### src/rtl/rca_32_bit_pkg.sv
// ---------------------------------------------------------------------------
// rca_32_bit_pkg
// Shared constants and types for the ripple-carry adder slice.
//   WIDTH_DEFAULT : default operand / sum width in bits (32)
//   word_t        : WIDTH_DEFAULT-bit unsigned word
// ---------------------------------------------------------------------------
package rca_32_bit_pkg;

   localparam int WIDTH_DEFAULT = 32;

   typedef logic [WIDTH_DEFAULT-1:0] word_t;

endpackage : rca_32_bit_pkg

### src/rtl/rca_32_bit_full_adder.sv
// ---------------------------------------------------------------------------
// full_adder
// One-bit combinational full adder, the building block of the ripple chain.
// Ports:
//   a, b  : input  1  operand bits
//   cin   : input  1  carry in from the next-lower bit
//   sum   : output 1  a ^ b ^ cin
//   cout  : output 1  carry out to the next-higher bit
// ---------------------------------------------------------------------------
import rca_32_bit_pkg::*;

module full_adder (
   input  logic a,
   input  logic b,
   input  logic cin,
   output logic sum,
   output logic cout
);

   logic w_prop;

   // The propagate term is shared between the sum and the carry equations so
   // the carry is generated either locally (a & b) or passed through from cin.
   assign w_prop = a ^ b;
   assign sum    = w_prop ^ cin;
   assign cout   = (a & b) | (cin & w_prop);

endmodule : full_adder

### src/rtl/rca_32_bit.sv
// ---------------------------------------------------------------------------
// rca_32_bit
// WIDTH-bit ripple-carry adder with registered outputs: {c_out, s} = a+b+c_in.
// The carry ripples through WIDTH full adders from bit 0 upward; the result
// is captured on the rising clock edge, giving a single-cycle arithmetic
// stage with one result per cycle.
// Ports:
//   clk   : input  1      rising-edge clock
//   rst   : input  1      synchronous reset, active-high (clears s and c_out)
//   a     : input  WIDTH  addend A, unsigned
//   b     : input  WIDTH  addend B, unsigned
//   c_in  : input  1      carry into bit 0
//   s     : output WIDTH  registered sum, low WIDTH bits of a+b+c_in
//   c_out : output 1      registered carry out of bit WIDTH-1
// ---------------------------------------------------------------------------
import rca_32_bit_pkg::*;

module rca_32_bit #(
   parameter int WIDTH = WIDTH_DEFAULT
) (
   input  logic             clk,
   input  logic             rst,
   input  logic [WIDTH-1:0] a,
   input  logic [WIDTH-1:0] b,
   input  logic             c_in,
   output logic [WIDTH-1:0] s,
   output logic             c_out
);

   logic [WIDTH:0]   w_carry;
   logic [WIDTH-1:0] w_sum;
   logic [WIDTH-1:0] r_sum;
   logic             r_cout;

   // The carry vector holds one entry per bit boundary: w_carry[i] enters
   // bit i and w_carry[WIDTH] is the carry out of the whole word.
   assign w_carry[0] = c_in;

   // Chain WIDTH full adders, each feeding its carry into the next stage.
   // Deliberately no lookahead: the critical path is the full ripple.
   for (genvar gi = 0; gi < WIDTH; gi++) begin : g_fa
      full_adder u_fa (
         .a    (a[gi]),
         .b    (b[gi]),
         .cin  (w_carry[gi]),
         .sum  (w_sum[gi]),
         .cout (w_carry[gi+1])
      );
   end

   // Output register. Reset wins over the add, so a sum arriving on a reset
   // edge is dropped and the outputs read zero for the following cycle.
   always_ff @(posedge clk) begin
      if (rst) begin
         r_sum  <= '0;
         r_cout <= 1'b0;
      end else begin
         r_sum  <= w_sum;
         r_cout <= w_carry[WIDTH];
      end
   end

   assign s     = r_sum;
   assign c_out = r_cout;

endmodule : rca_32_bit

### config.mk
export PLATFORM = asap7
export DESIGN_NAME = rca_32_bit
export DESIGN_NICKNAME = d
export VERILOG_FILES = /design/src/rtl/rca_32_bit_pkg.sv /design/src/rtl/rca_32_bit_full_adder.sv /design/src/rtl/rca_32_bit.sv
export SDC_FILE = /design/constraint.sdc
export NUM_CORES = 1
export LEC_CHECK = 0
export BUFFER_PORTS_ARGS = -buffer_cell BUFx4_ASAP7_75t_R
export CAP_MARGIN = 20
export CORE_MARGIN = 1
export CORE_UTILIZATION = 48
export CORNER = WC
export CTS_BUF_LIST = BUFx2_ASAP7_75t_R
export DETAILED_ROUTE_END_ITERATION = 10
export HOLD_SLACK_MARGIN = 6.0
export PLACE_DENSITY = 0.83
export SETUP_SLACK_MARGIN = 50.0
export SYNTH_ARGS = -nofsm -noshare
export SYNTH_HDL_FRONTEND = slang
export SYNTH_SLANG_ARGS = --single-unit
### constraint.sdc
# times in ps, capacitances in fF
create_clock -name clk -period 2960 [get_ports clk]
set_input_delay 296 -clock clk [delete_from_list [all_inputs] [get_ports clk]]
set_output_delay 296 -clock clk [all_outputs]
set_load 5 [all_outputs]
==> results of run 1 <==
-- cell usage after synthesis (all sizes together) --
| library cell | n |
|---|---|
| BUF | 4 |
| DFFHQN | 33 |
| INV | 64 |
| FA | 32 |
| NOR2 | 33 |
-- worst max-delay path by stage --
stage	cells after the start	slack, ps	to	from
CTS	65	623	s[31]	b[0]
floorplan	64	719	s[31]	b[0]
finish	65	658	s[31]	b[0]
global route	65	526	s[31]	b[0]
detailed placement	65	550	s[31]	b[0]
global placement	65	587	s[31]	b[0]
-- flip-flops by register name, summed over array words and instances, names as in the netlist --
register	flops
s	32
c_out	1
-- placed cells by master, fill, tap and decap left out --
cell      netlist  final
BUFx2           0      8
BUFx4           0     99
NOR2x2         30     30
INVx1          64     64
NOR2x1          3      3
DFFHQNx1       33     33
FAx1           32     32
-- routing by layer --
metal | up-vias | track usage
M5 | 2 | 0.0606
M3 | 119 | 0.120
M6 | 0 | 0
M7 | - | 0
M4 | 73 | 0.0441
M2 | 698 | 0.119
M1 | 569 | -
-- kinds of logic (layout without fill, tap and decap cells) --
| group | Yosys count | count (layout) | share of synthesized area |
|---|---|---|---|
| and+or+nand+nor | 33 | 33 | 0.188 |
| buffers and inverters | 68 | 171 | 0.156 |
| DFF | 33 | 33 | 0.391 |
| adders and majority gates | 32 | 32 | 0.265 |
-- power by group --
part / internal, mW / switching, mW / leakage (nW)
sequential: 0.0123 / 0.000350 / 95.1
combinational: 0.00639 / 0.00717 / 300
clock: 0.00211 / 0.00315 / 7.54
-- cell type report --
cell class              count  area (sq um)
multi-input cells          65          11.2
well taps                  52          1.52
clock buffers               8         0.583
repair buffers             99          10.1
inverters                  64          2.80
fillers                   276          14.2
flip-flops and latches     33          9.62
==> impl_summary.txt, run 1 <==
----------------------------------------------------
[Status]
  Outcome ... finished clean

[Setup path]
  Req. time, crit path ... 3006 ps
  Max stage delay cell, worst path ... FAx1
  Kind of cell adding the most delay to the critical path ... adder cells
  Cell type with the highest occurrence count on the critical path ... FAx1
  Kind of start point of the critical path ... primary input
  Critical Path Sink Type ... flop
  Data arrival time of the critical path ... 2348 ps
  Highest fanout seen on the critical path ... 1
  Crit path largest cell delay ... 105 ps
  Critical setup path kind ... in2reg
  Crit path buffers/inverters ... 32

[Worst hold path]
  Number of stages on the worst hold path ... 3
  Source of the worst hold timing path ... a[18]
  Worst-case hold path end point ... s[18]
  Path type of the worst min-delay path ... in2reg

[Floorplan]
  Row count ... 26
  DIE HEIGHT ... 9.16 um
  Count of boundary I/O pins ... 100
  Starting density of the core ... 0.492
  Floorplan die width ... 9.16 um
  Die area ... 84.0 sq um
  Area of the core ... 50.0 sq um

[Place]
  Minimum setup slack after placement ... 550 ps
  Quantity of I/O buffers inserted on ports ... 99
  RePlAce Congestion ... 0.537
  Number of placed instances with taps included ... 313
  Post-DP HPWL ... 377 um
  Dpl cell area ... 35.2 sq um

[STA]
  Pins over their slew limit ... 0
  Smallest hold slack ... 272 ps
  Setup tns final ... 0 ps
  RSZ-0062 raised after global routing ... no
  Count of final hold-check violations ... 0
  Final WS setup ... 658 ps
  Final clock period utilization by the worst path ... 0.778
  Clock period minus final worst setup slack ... 2302 ps
  Relative slew slack ... 0.188
  Count of endpoints failing setup in the final report ... 0
  Transition time of the tightest slew-check pin ... 260 ps
  Maximum frequency from static timing analysis ... 0.434 GHz

[Drt]
  Detailed Route WL ... 404 um
  Via count ... 1,461
  Routed via count divided by cell count ... 4.55
  Antenna-violating nets left ... 0
  Detailed-routing wirelength on M2 ... 116 um
  M4 wire length ... 53 um
  Iter 0 DRT Violations ... 30
  Post-detailed-route DRC marker count ... 0
  M3 Routed Length ... 178 um
  Number of detailed-routing iterations run before antenna repair ... 3
  Routed length per placed instance ... 1.26 um

[Final layout]
  Non-filler instance count after layout ... 321
  Share of final-layout standard cells stronger than drive strength 1 ... 0.509
  Count of inserted antenna diode cells ... 0
  Post-synthesis to final-layout area growth ... 45.3%
  Area of all placed cells without fillers ... 35.8 sq um
  Final net count ... 367
  Core Util, Final ... 0.715

[Global routing]
  Wire length of the first global-routing pass ... 716 um
  Number of global-route vias before repair ... 1,648
  Pin count of the biggest net entering global routing ... 34
  Total congestion overflow after global routing ... 0
  Total routing resource utilization after global routing ... 0.0685

[Clocking]
  Number of gates resized after cts ... 0
  Clock root buffer ... BUFx2
  Total number of clock tree sinks ... 33
  Hold_buf cts ... 0
  H-tree level count ... 2
  TritonCTS clock tree ... built
  Number of buffers on the longest clock path ... 2
  Number of setup buffers added after CTS ... 0
  CTS buffer count ... 5
  Clock slew at the register clock pins of the worst setup and hold paths ... 46 ps

[Yosys]
  Largest cells by area after synthesis ... DFFHQNx1 39%, FAx1 27%, NOR2x2 18%
  Sequential share of the synthesized area ... 0.391
  Number of warning messages in the yosys log ... 1
  Total nets after synthesis ... 265
  Netlist Area Pre-Place ... 24.6 sq um
  Area fraction of the dominant cell type after synthesis ... 0.391
  Unique masters post-synth ... 6
  Mapped Cells ... 166
  Average footprint of a synthesized cell ... 0.148 sq um
  Flop and latch count out of synthesis ... 33
  Library cell occupying the most area in the post-synthesis netlist ... DFFHQNx1

[Run]
  Number of violations of the max-capacitance limit ... 0

[Power]
  Static leakage ... 403 nW
  Power per standard cell area ... 890 nW/um^2
  Total chip power ... 31.9 uW
  Worst supply voltage drop on vdd ... 0.000219 V

----------------------------------------------------
Power figures use the tool's default switching activity.
==> run 2, diff against run 1 <==
clock period = 2320 ps   (was 2960 ps; I/O delays follow)
==> impl_summary.txt, run 2 (synthesized netlist as in run 1, its figures left out) <==
----------------------------------------------------
[STA]
  Smallest hold slack ... 209 ps (-63.0 ps)
  Relative slew slack ... 0.174 (-0.0140)
  Clock period minus final worst setup slack ... 2218 ps
  Pins over their slew limit ... 0 (unchanged)
  Count of endpoints failing setup in the final report ... 0 (unchanged)
  Maximum frequency from static timing analysis ... 0.451 GHz
  Count of final hold-check violations ... 0 (unchanged)
  Final WS setup ... 102 ps (-556 ps)
  RSZ-0062 raised after global routing ... yes
  Transition time of the tightest slew-check pin ... 264 ps (+4.48 ps)
  Setup tns final ... 0 ps (unchanged)
  Final clock period utilization by the worst path ... 0.956

[Final layout]
  Post-synthesis to final-layout area growth ... 45.8%
  Share of final-layout standard cells stronger than drive strength 1 ... 0.507 (-0.00183)
  Area of all placed cells without fillers ... 35.9 sq um (+0.37%)
  Most frequent standard cell in the layout excluding fill and tap cells ... BUFx4
  Combined area of the multi-input logic cells ... 11.2 sq um (unchanged)
  FILL cells ... 257 (-6.9%)
  Final net count ... 367 (unchanged)
  Count of inserted antenna diode cells ... 0 (unchanged)
  Most used cells in the layout excluding fill and tap cells ... 96 x BUFx4, 64 x INVx1, 33 x DFFHQNx1, 32 x FAx1, 30 x NOR2x2
  Largest register FFs ... 32 (unchanged)
  Register area ... 9.62 sq um (unchanged)

[Drt]
  Detailed Route WL ... 406 um (+0.50%)
  Number of detailed-routing iterations run before antenna repair ... 4 (+1)
  Post-detailed-route DRC marker count ... 0 (unchanged)
  Routed length per placed instance ... 1.27 um (+0.81%)
  Antenna-violating nets left ... 0 (unchanged)
  Via count ... 1,488 (+1.8%)
  Routed via count divided by cell count ... 4.65 (+2.2%)
  Iter 0 DRT Violations ... 37 (+23%)

[Floorplan]
  Area of the core ... 50.0 sq um (unchanged)
  Die area ... 84.0 sq um (unchanged)
  Starting density of the core ... 0.492 (unchanged)
  Row count ... 26 (unchanged)
  Count of boundary I/O pins ... 100 (unchanged)
  Floorplan die width ... 9.16 um (unchanged)
  DIE HEIGHT ... 9.16 um (unchanged)

[Place]
  Quantity of I/O buffers inserted on ports ... 99 (unchanged)
  Minimum setup slack after placement ... -16.1 ps (-567 ps)
  Post-DP HPWL ... 380 um (+1.0%)
  RePlAce Congestion ... 0.524 (-2.4%)
  Dpl cell area ... 35.2 sq um (unchanged)

[Power]
  Worst supply voltage drop on vdd ... 0.000252 V (+15%)
  Int Pwr ... 26.0 uW (+25%)
  Switching share of power ... 0.339 (+0.00446)
  Power per standard cell area ... 1110 nW/um^2 (+25%)
  Share of total power in sequential cells ... 0.405 (+0.005)
  Total chip power ... 40.0 uW (+26%)
  Portion of total power attributed to the clock network ... 0.152 (-0.013)
  Total net switching power ... 13.6 uW (+27%)
  Relative contribution of combinational cells to total power ... 0.443 (+0.008)
  Static leakage ... 407 nW (+1.1%)

[Setup path]
  Max stage delay cell, worst path ... FAx1
  Last element of the critical path ... s[31]
  Data arrival time of the critical path ... 2264 ps (-84 ps)
  CP Launch Point ... b[0]
  Critical setup path kind ... in2reg
  Critical Path Sink Type ... flop
  Highest fanout seen on the critical path ... 1 (unchanged)
  Cell type with the highest occurrence count on the critical path ... FAx1
  Req. time, crit path ... 2366 ps (-640 ps)
  Crit path largest cell delay ... 100 ps (-5 ps)
  Kind of start point of the critical path ... primary input

[Worst hold path]
  Path type of the worst min-delay path ... in2reg
  Number of stages on the worst hold path ... 3 (unchanged)

[Global routing]
  Total routing resource utilization after global routing ... 0.0681 (-0.000418)
  Total congestion overflow after global routing ... 0 (unchanged)
  Number of global-route vias before repair ... 1,698 (+3.0%)
  Pin count of the biggest net entering global routing ... 34 (unchanged)
  Wire length of the first global-routing pass ... 715 um (-0.14%)

[Clocking]
  Clock root buffer ... BUFx2
  Number of buffers on the longest clock path ... 2 (unchanged)
  Clock slew at the register clock pins of the worst setup and hold paths ... 44 ps (-2 ps)
  CTS buffer count ... 5 (unchanged)
  TritonCTS clock tree ... built
  Total number of clock tree sinks ... 33 (unchanged)
  H-tree level count ... 2 (unchanged)
  Number of setup buffers added after CTS ... 0 (unchanged)

[Run]
  Number of violations of the max-capacitance limit ... 0 (unchanged)

[Status]
  Outcome ... finished clean

----------------------------------------------------
-- run 2: final cells by class --
class | instances | area share
tap | 52 | 0.0422
timing repair buffer | 99 | 0.287
multi-input combinational | 65 | 0.311
inverter | 64 | 0.0779
sequential | 33 | 0.268
clock buffer | 6 | 0.0122
clock inverter | 1 | 0.00162
-- run 2: how the worst min path moves through the flow --
stage / to / slack, ps / start
finish: s[17] / 209 / a[17]
global route: s[16] / 202 / a[16]
CTS: s[17] / 207 / a[17]
detailed placement: s[17] / 297 / a[17]
global placement: s[17] / 295 / a[17]
floorplan: s[16] / 252 / rst
-- run 2: critical path, delay by kind of cell --
family | cells | cell delay (ps)
fa+ha+maj | 32 | 1149
simple gates | 1 | 23
buf+inv | 32 | 855
-- run 2: what timing repair did --
item,4_1_cts,5_1_grt
setup endpoints to repair,0,3
resized for setup,0,6
hold endpoints to repair,0,0
hold buffers,0,0
-- run 2: routing by layer --
metal	wire length, um	track usage	up-vias
M2	114	0.115	734
M5	53	0.0556	2
M1	-	-	568
M3	181	0.120	123
M7	0	0	-
M4	57	0.0493	61
M6	0	0	0
-- run 2: power by group through the flow --
stage | logic, mW | registers, mW | clock network [mW]
5_1_grt | 0.0184 | 0.0163 | 0.00679
3_3_place_gp | 0.0176 | 0.0167 | 0
6_report | 0.0177 | 0.0162 | 0.00610
2_1_floorplan | 0.0114 | 0.0167 | 0
3_5_place_dp | 0.0178 | 0.0168 | 0
4_1_cts | 0.0178 | 0.0162 | 0.00633
-- run 2: per-stage QoR --
step           std cells  utilization
2_1_floorplan        166            -
3_3_place_gp         313        0.704
3_5_place_dp         313        0.704
4_1_cts              320        0.714
5_1_grt              320        0.718
6_report             320        0.718
==> run 3, diff against run 2 <==
CORE_UTILIZATION = 43   (was 48)
PLACE_DENSITY = 0.79   (was 0.83)
clock period = 1923 ps   (was 2320 ps; I/O delays follow)
==> impl_summary.txt, run 3 (synthesized netlist as in run 1, its figures left out) <==
----------------------------------------------------
[Floorplan]
  DIE HEIGHT ... 9.57 um (+4.4%)
  Count of boundary I/O pins ... 100 (unchanged)
  Die area ... 91.6 sq um (+9.0%)
  Area of the core ... 54.7 sq um (+9.4%)
  Floorplan die width ... 9.57 um (+4.4%)
  Starting density of the core ... 0.450 (-0.0421)
  Row count ... 27 (+3.8%)

[STA]
  Count of endpoints failing setup in the final report ... 6 (+6)
  Clock period minus final worst setup slack ... 2184 ps
  RSZ-0062 raised after global routing ... yes
  Final WS setup ... -261 ps (-363 ps)
  Final clock period utilization by the worst path ... 1.14
  Transition time of the tightest slew-check pin ... 272 ps (+8.22 ps)
  Smallest hold slack ... 169 ps (-40.8 ps)
  Pins over their slew limit ... 0 (unchanged)
  Maximum frequency from static timing analysis ... 0.458 GHz
  Relative slew slack ... 0.149 (-0.0257)
  Count of final hold-check violations ... 0 (unchanged)
  Setup tns final ... -871 ps (-871 ps)

[Drt]
  Number of detailed-routing iterations run before antenna repair ... 2 (-2)
  Routed via count divided by cell count ... 4.49 (-3.5%)
  Iter 0 DRT Violations ... 17 (-54%)
  Antenna-violating nets left ... 0 (unchanged)
  Post-detailed-route DRC marker count ... 0 (unchanged)
  Highest metal layer with signal wires ... M5
  M4 wire length ... 77 um (+35%)
  Detailed-routing wirelength on M2 ... 112 um (-1.8%)
  Via count ... 1,472 (-1.1%)
  M3 Routed Length ... 188 um (+3.9%)
  Detailed Route WL ... 424 um (+4.4%)
  Routed length per placed instance ... 1.29 um (+1.9%)

[Setup path]
  Req. time, crit path ... 1971 ps (-396 ps)
  Cell type with the highest occurrence count on the critical path ... FAx1
  Critical Path Sink Type ... flop
  Max stage delay cell, worst path ... FAx1
  Crit path largest cell delay ... 101 ps (+2 ps)
  Kind of start point of the critical path ... primary input
  Data arrival time of the critical path ... 2231 ps (-33 ps)
  Critical setup path kind ... in2reg
  Highest fanout seen on the critical path ... 1 (unchanged)

[Final layout]
  Combined area of the multi-input logic cells ... 11.2 sq um (unchanged)
  Most used cells in the layout excluding fill and tap cells ... 96 x BUFx4, 64 x INVx1, 33 x DFFHQNx1, 32 x FAx1, 30 x NOR2x2
  Post-synthesis to final-layout area growth ... 48.2%
  Register area ... 9.62 sq um (unchanged)
  FILL cells ... 294 (+14%)
  Largest register FFs ... 32 (unchanged)
  Share of final-layout standard cells stronger than drive strength 1 ... 0.518 (+0.0108)
  Count of inserted antenna diode cells ... 0 (unchanged)
  Core Util, Final ... 0.667 (-0.0507)
  Final net count ... 372 (+1.4%)
  Most frequent standard cell in the layout excluding fill and tap cells ... BUFx4
  Non-filler instance count after layout ... 328 (+2.5%)

[Worst hold path]
  Path type of the worst min-delay path ... in2reg
  Number of stages on the worst hold path ... 3 (unchanged)

[Global routing]
  Number of global-route vias before repair ... 1,777 (+4.7%)
  Total routing resource utilization after global routing ... 0.0648 (-0.00326)
  Total congestion overflow after global routing ... 0 (unchanged)
  Pin count of the biggest net entering global routing ... 34 (unchanged)
  Wire length of the first global-routing pass ... 733 um (+2.5%)

[Power]
  Total chip power ... 49.7 uW (+24%)
  Static leakage ... 416 nW (+2.0%)
  Power per standard cell area ... 1360 nW/um^2 (+22%)
  Worst supply voltage drop on vdd ... 0.000297 V (+18%)

[Status]
  Outcome ... finished with violations
  Violations in the final reports ... setup timing

[Clocking]
  CTS buffer count ... 5 (unchanged)
  Clock slew at the register clock pins of the worst setup and hold paths ... 44 ps (about the same)
  Clock root buffer ... BUFx2
  H-tree level count ... 2 (unchanged)
  Total number of clock tree sinks ... 33 (unchanged)
  Number of buffers on the longest clock path ... 2 (unchanged)
  Number of setup buffers added after CTS ... 0 (unchanged)
  Hold_buf cts ... 0 (unchanged)
  TritonCTS clock tree ... built
  Number of gates resized after cts ... 6 (+6)

[Place]
  Quantity of I/O buffers inserted on ports ... 99 (unchanged)
  Number of placed instances with taps included ... 320 (+2.2%)
  RePlAce Congestion ... 0.525 (about the same)
  Post-DP HPWL ... 395 um (+3.9%)

[Run]
  Number of violations of the max-capacitance limit ... 0 (unchanged)

----------------------------------------------------
[run 3: path summary, 6_finish.rpt]
kind	startpoint	to	slack, ps
worst max-delay path	b[0]	s[31]	-261
worst min-delay path	a[0]	s[0]	169
[run 3: power by group]
part,switching [mW],internal [mW],leakage (nW)
Combinational,0.0112,0.0105,313
Clock,0.00490,0.00325,7.54
Sequential,0.000544,0.0189,95.1
Total,0.0166,0.0326,416
[run 3: final cells by class]
class                      count  share of cell area
sequential                    33               0.264
inverter                      64              0.0767
multi-input combinational     65               0.306
clock buffer                   8              0.0160
tap                           54              0.0431
timing repair buffer         104               0.295
[run 3: per-stage QoR]
stage,instance area (sq um),setup slack (ps)
6_report,36.5,-261
2_1_floorplan,24.6,-214
3_5_place_dp,35.7,-390
3_3_place_gp,35.7,-354
5_1_grt,36.5,-416
4_1_cts,36.5,-297
[run 3: per-layer routing]
| layer | vias up | global-route usage |
|---|---|---|
| M5 | 0 | 0.0408 |
| M3 | 115 | 0.120 |
| M7 | - | 0 |
| M4 | 51 | 0.0551 |
| M6 | 0 | 0 |
| M2 | 727 | 0.108 |
| M1 | 579 | - |
[run 3: critical path: cells and delay by family]
kind / cells / cell delay, ps
fa+ha+maj: 32 / 1154
simple gates: 1 / 23
buf+inv: 32 / 857
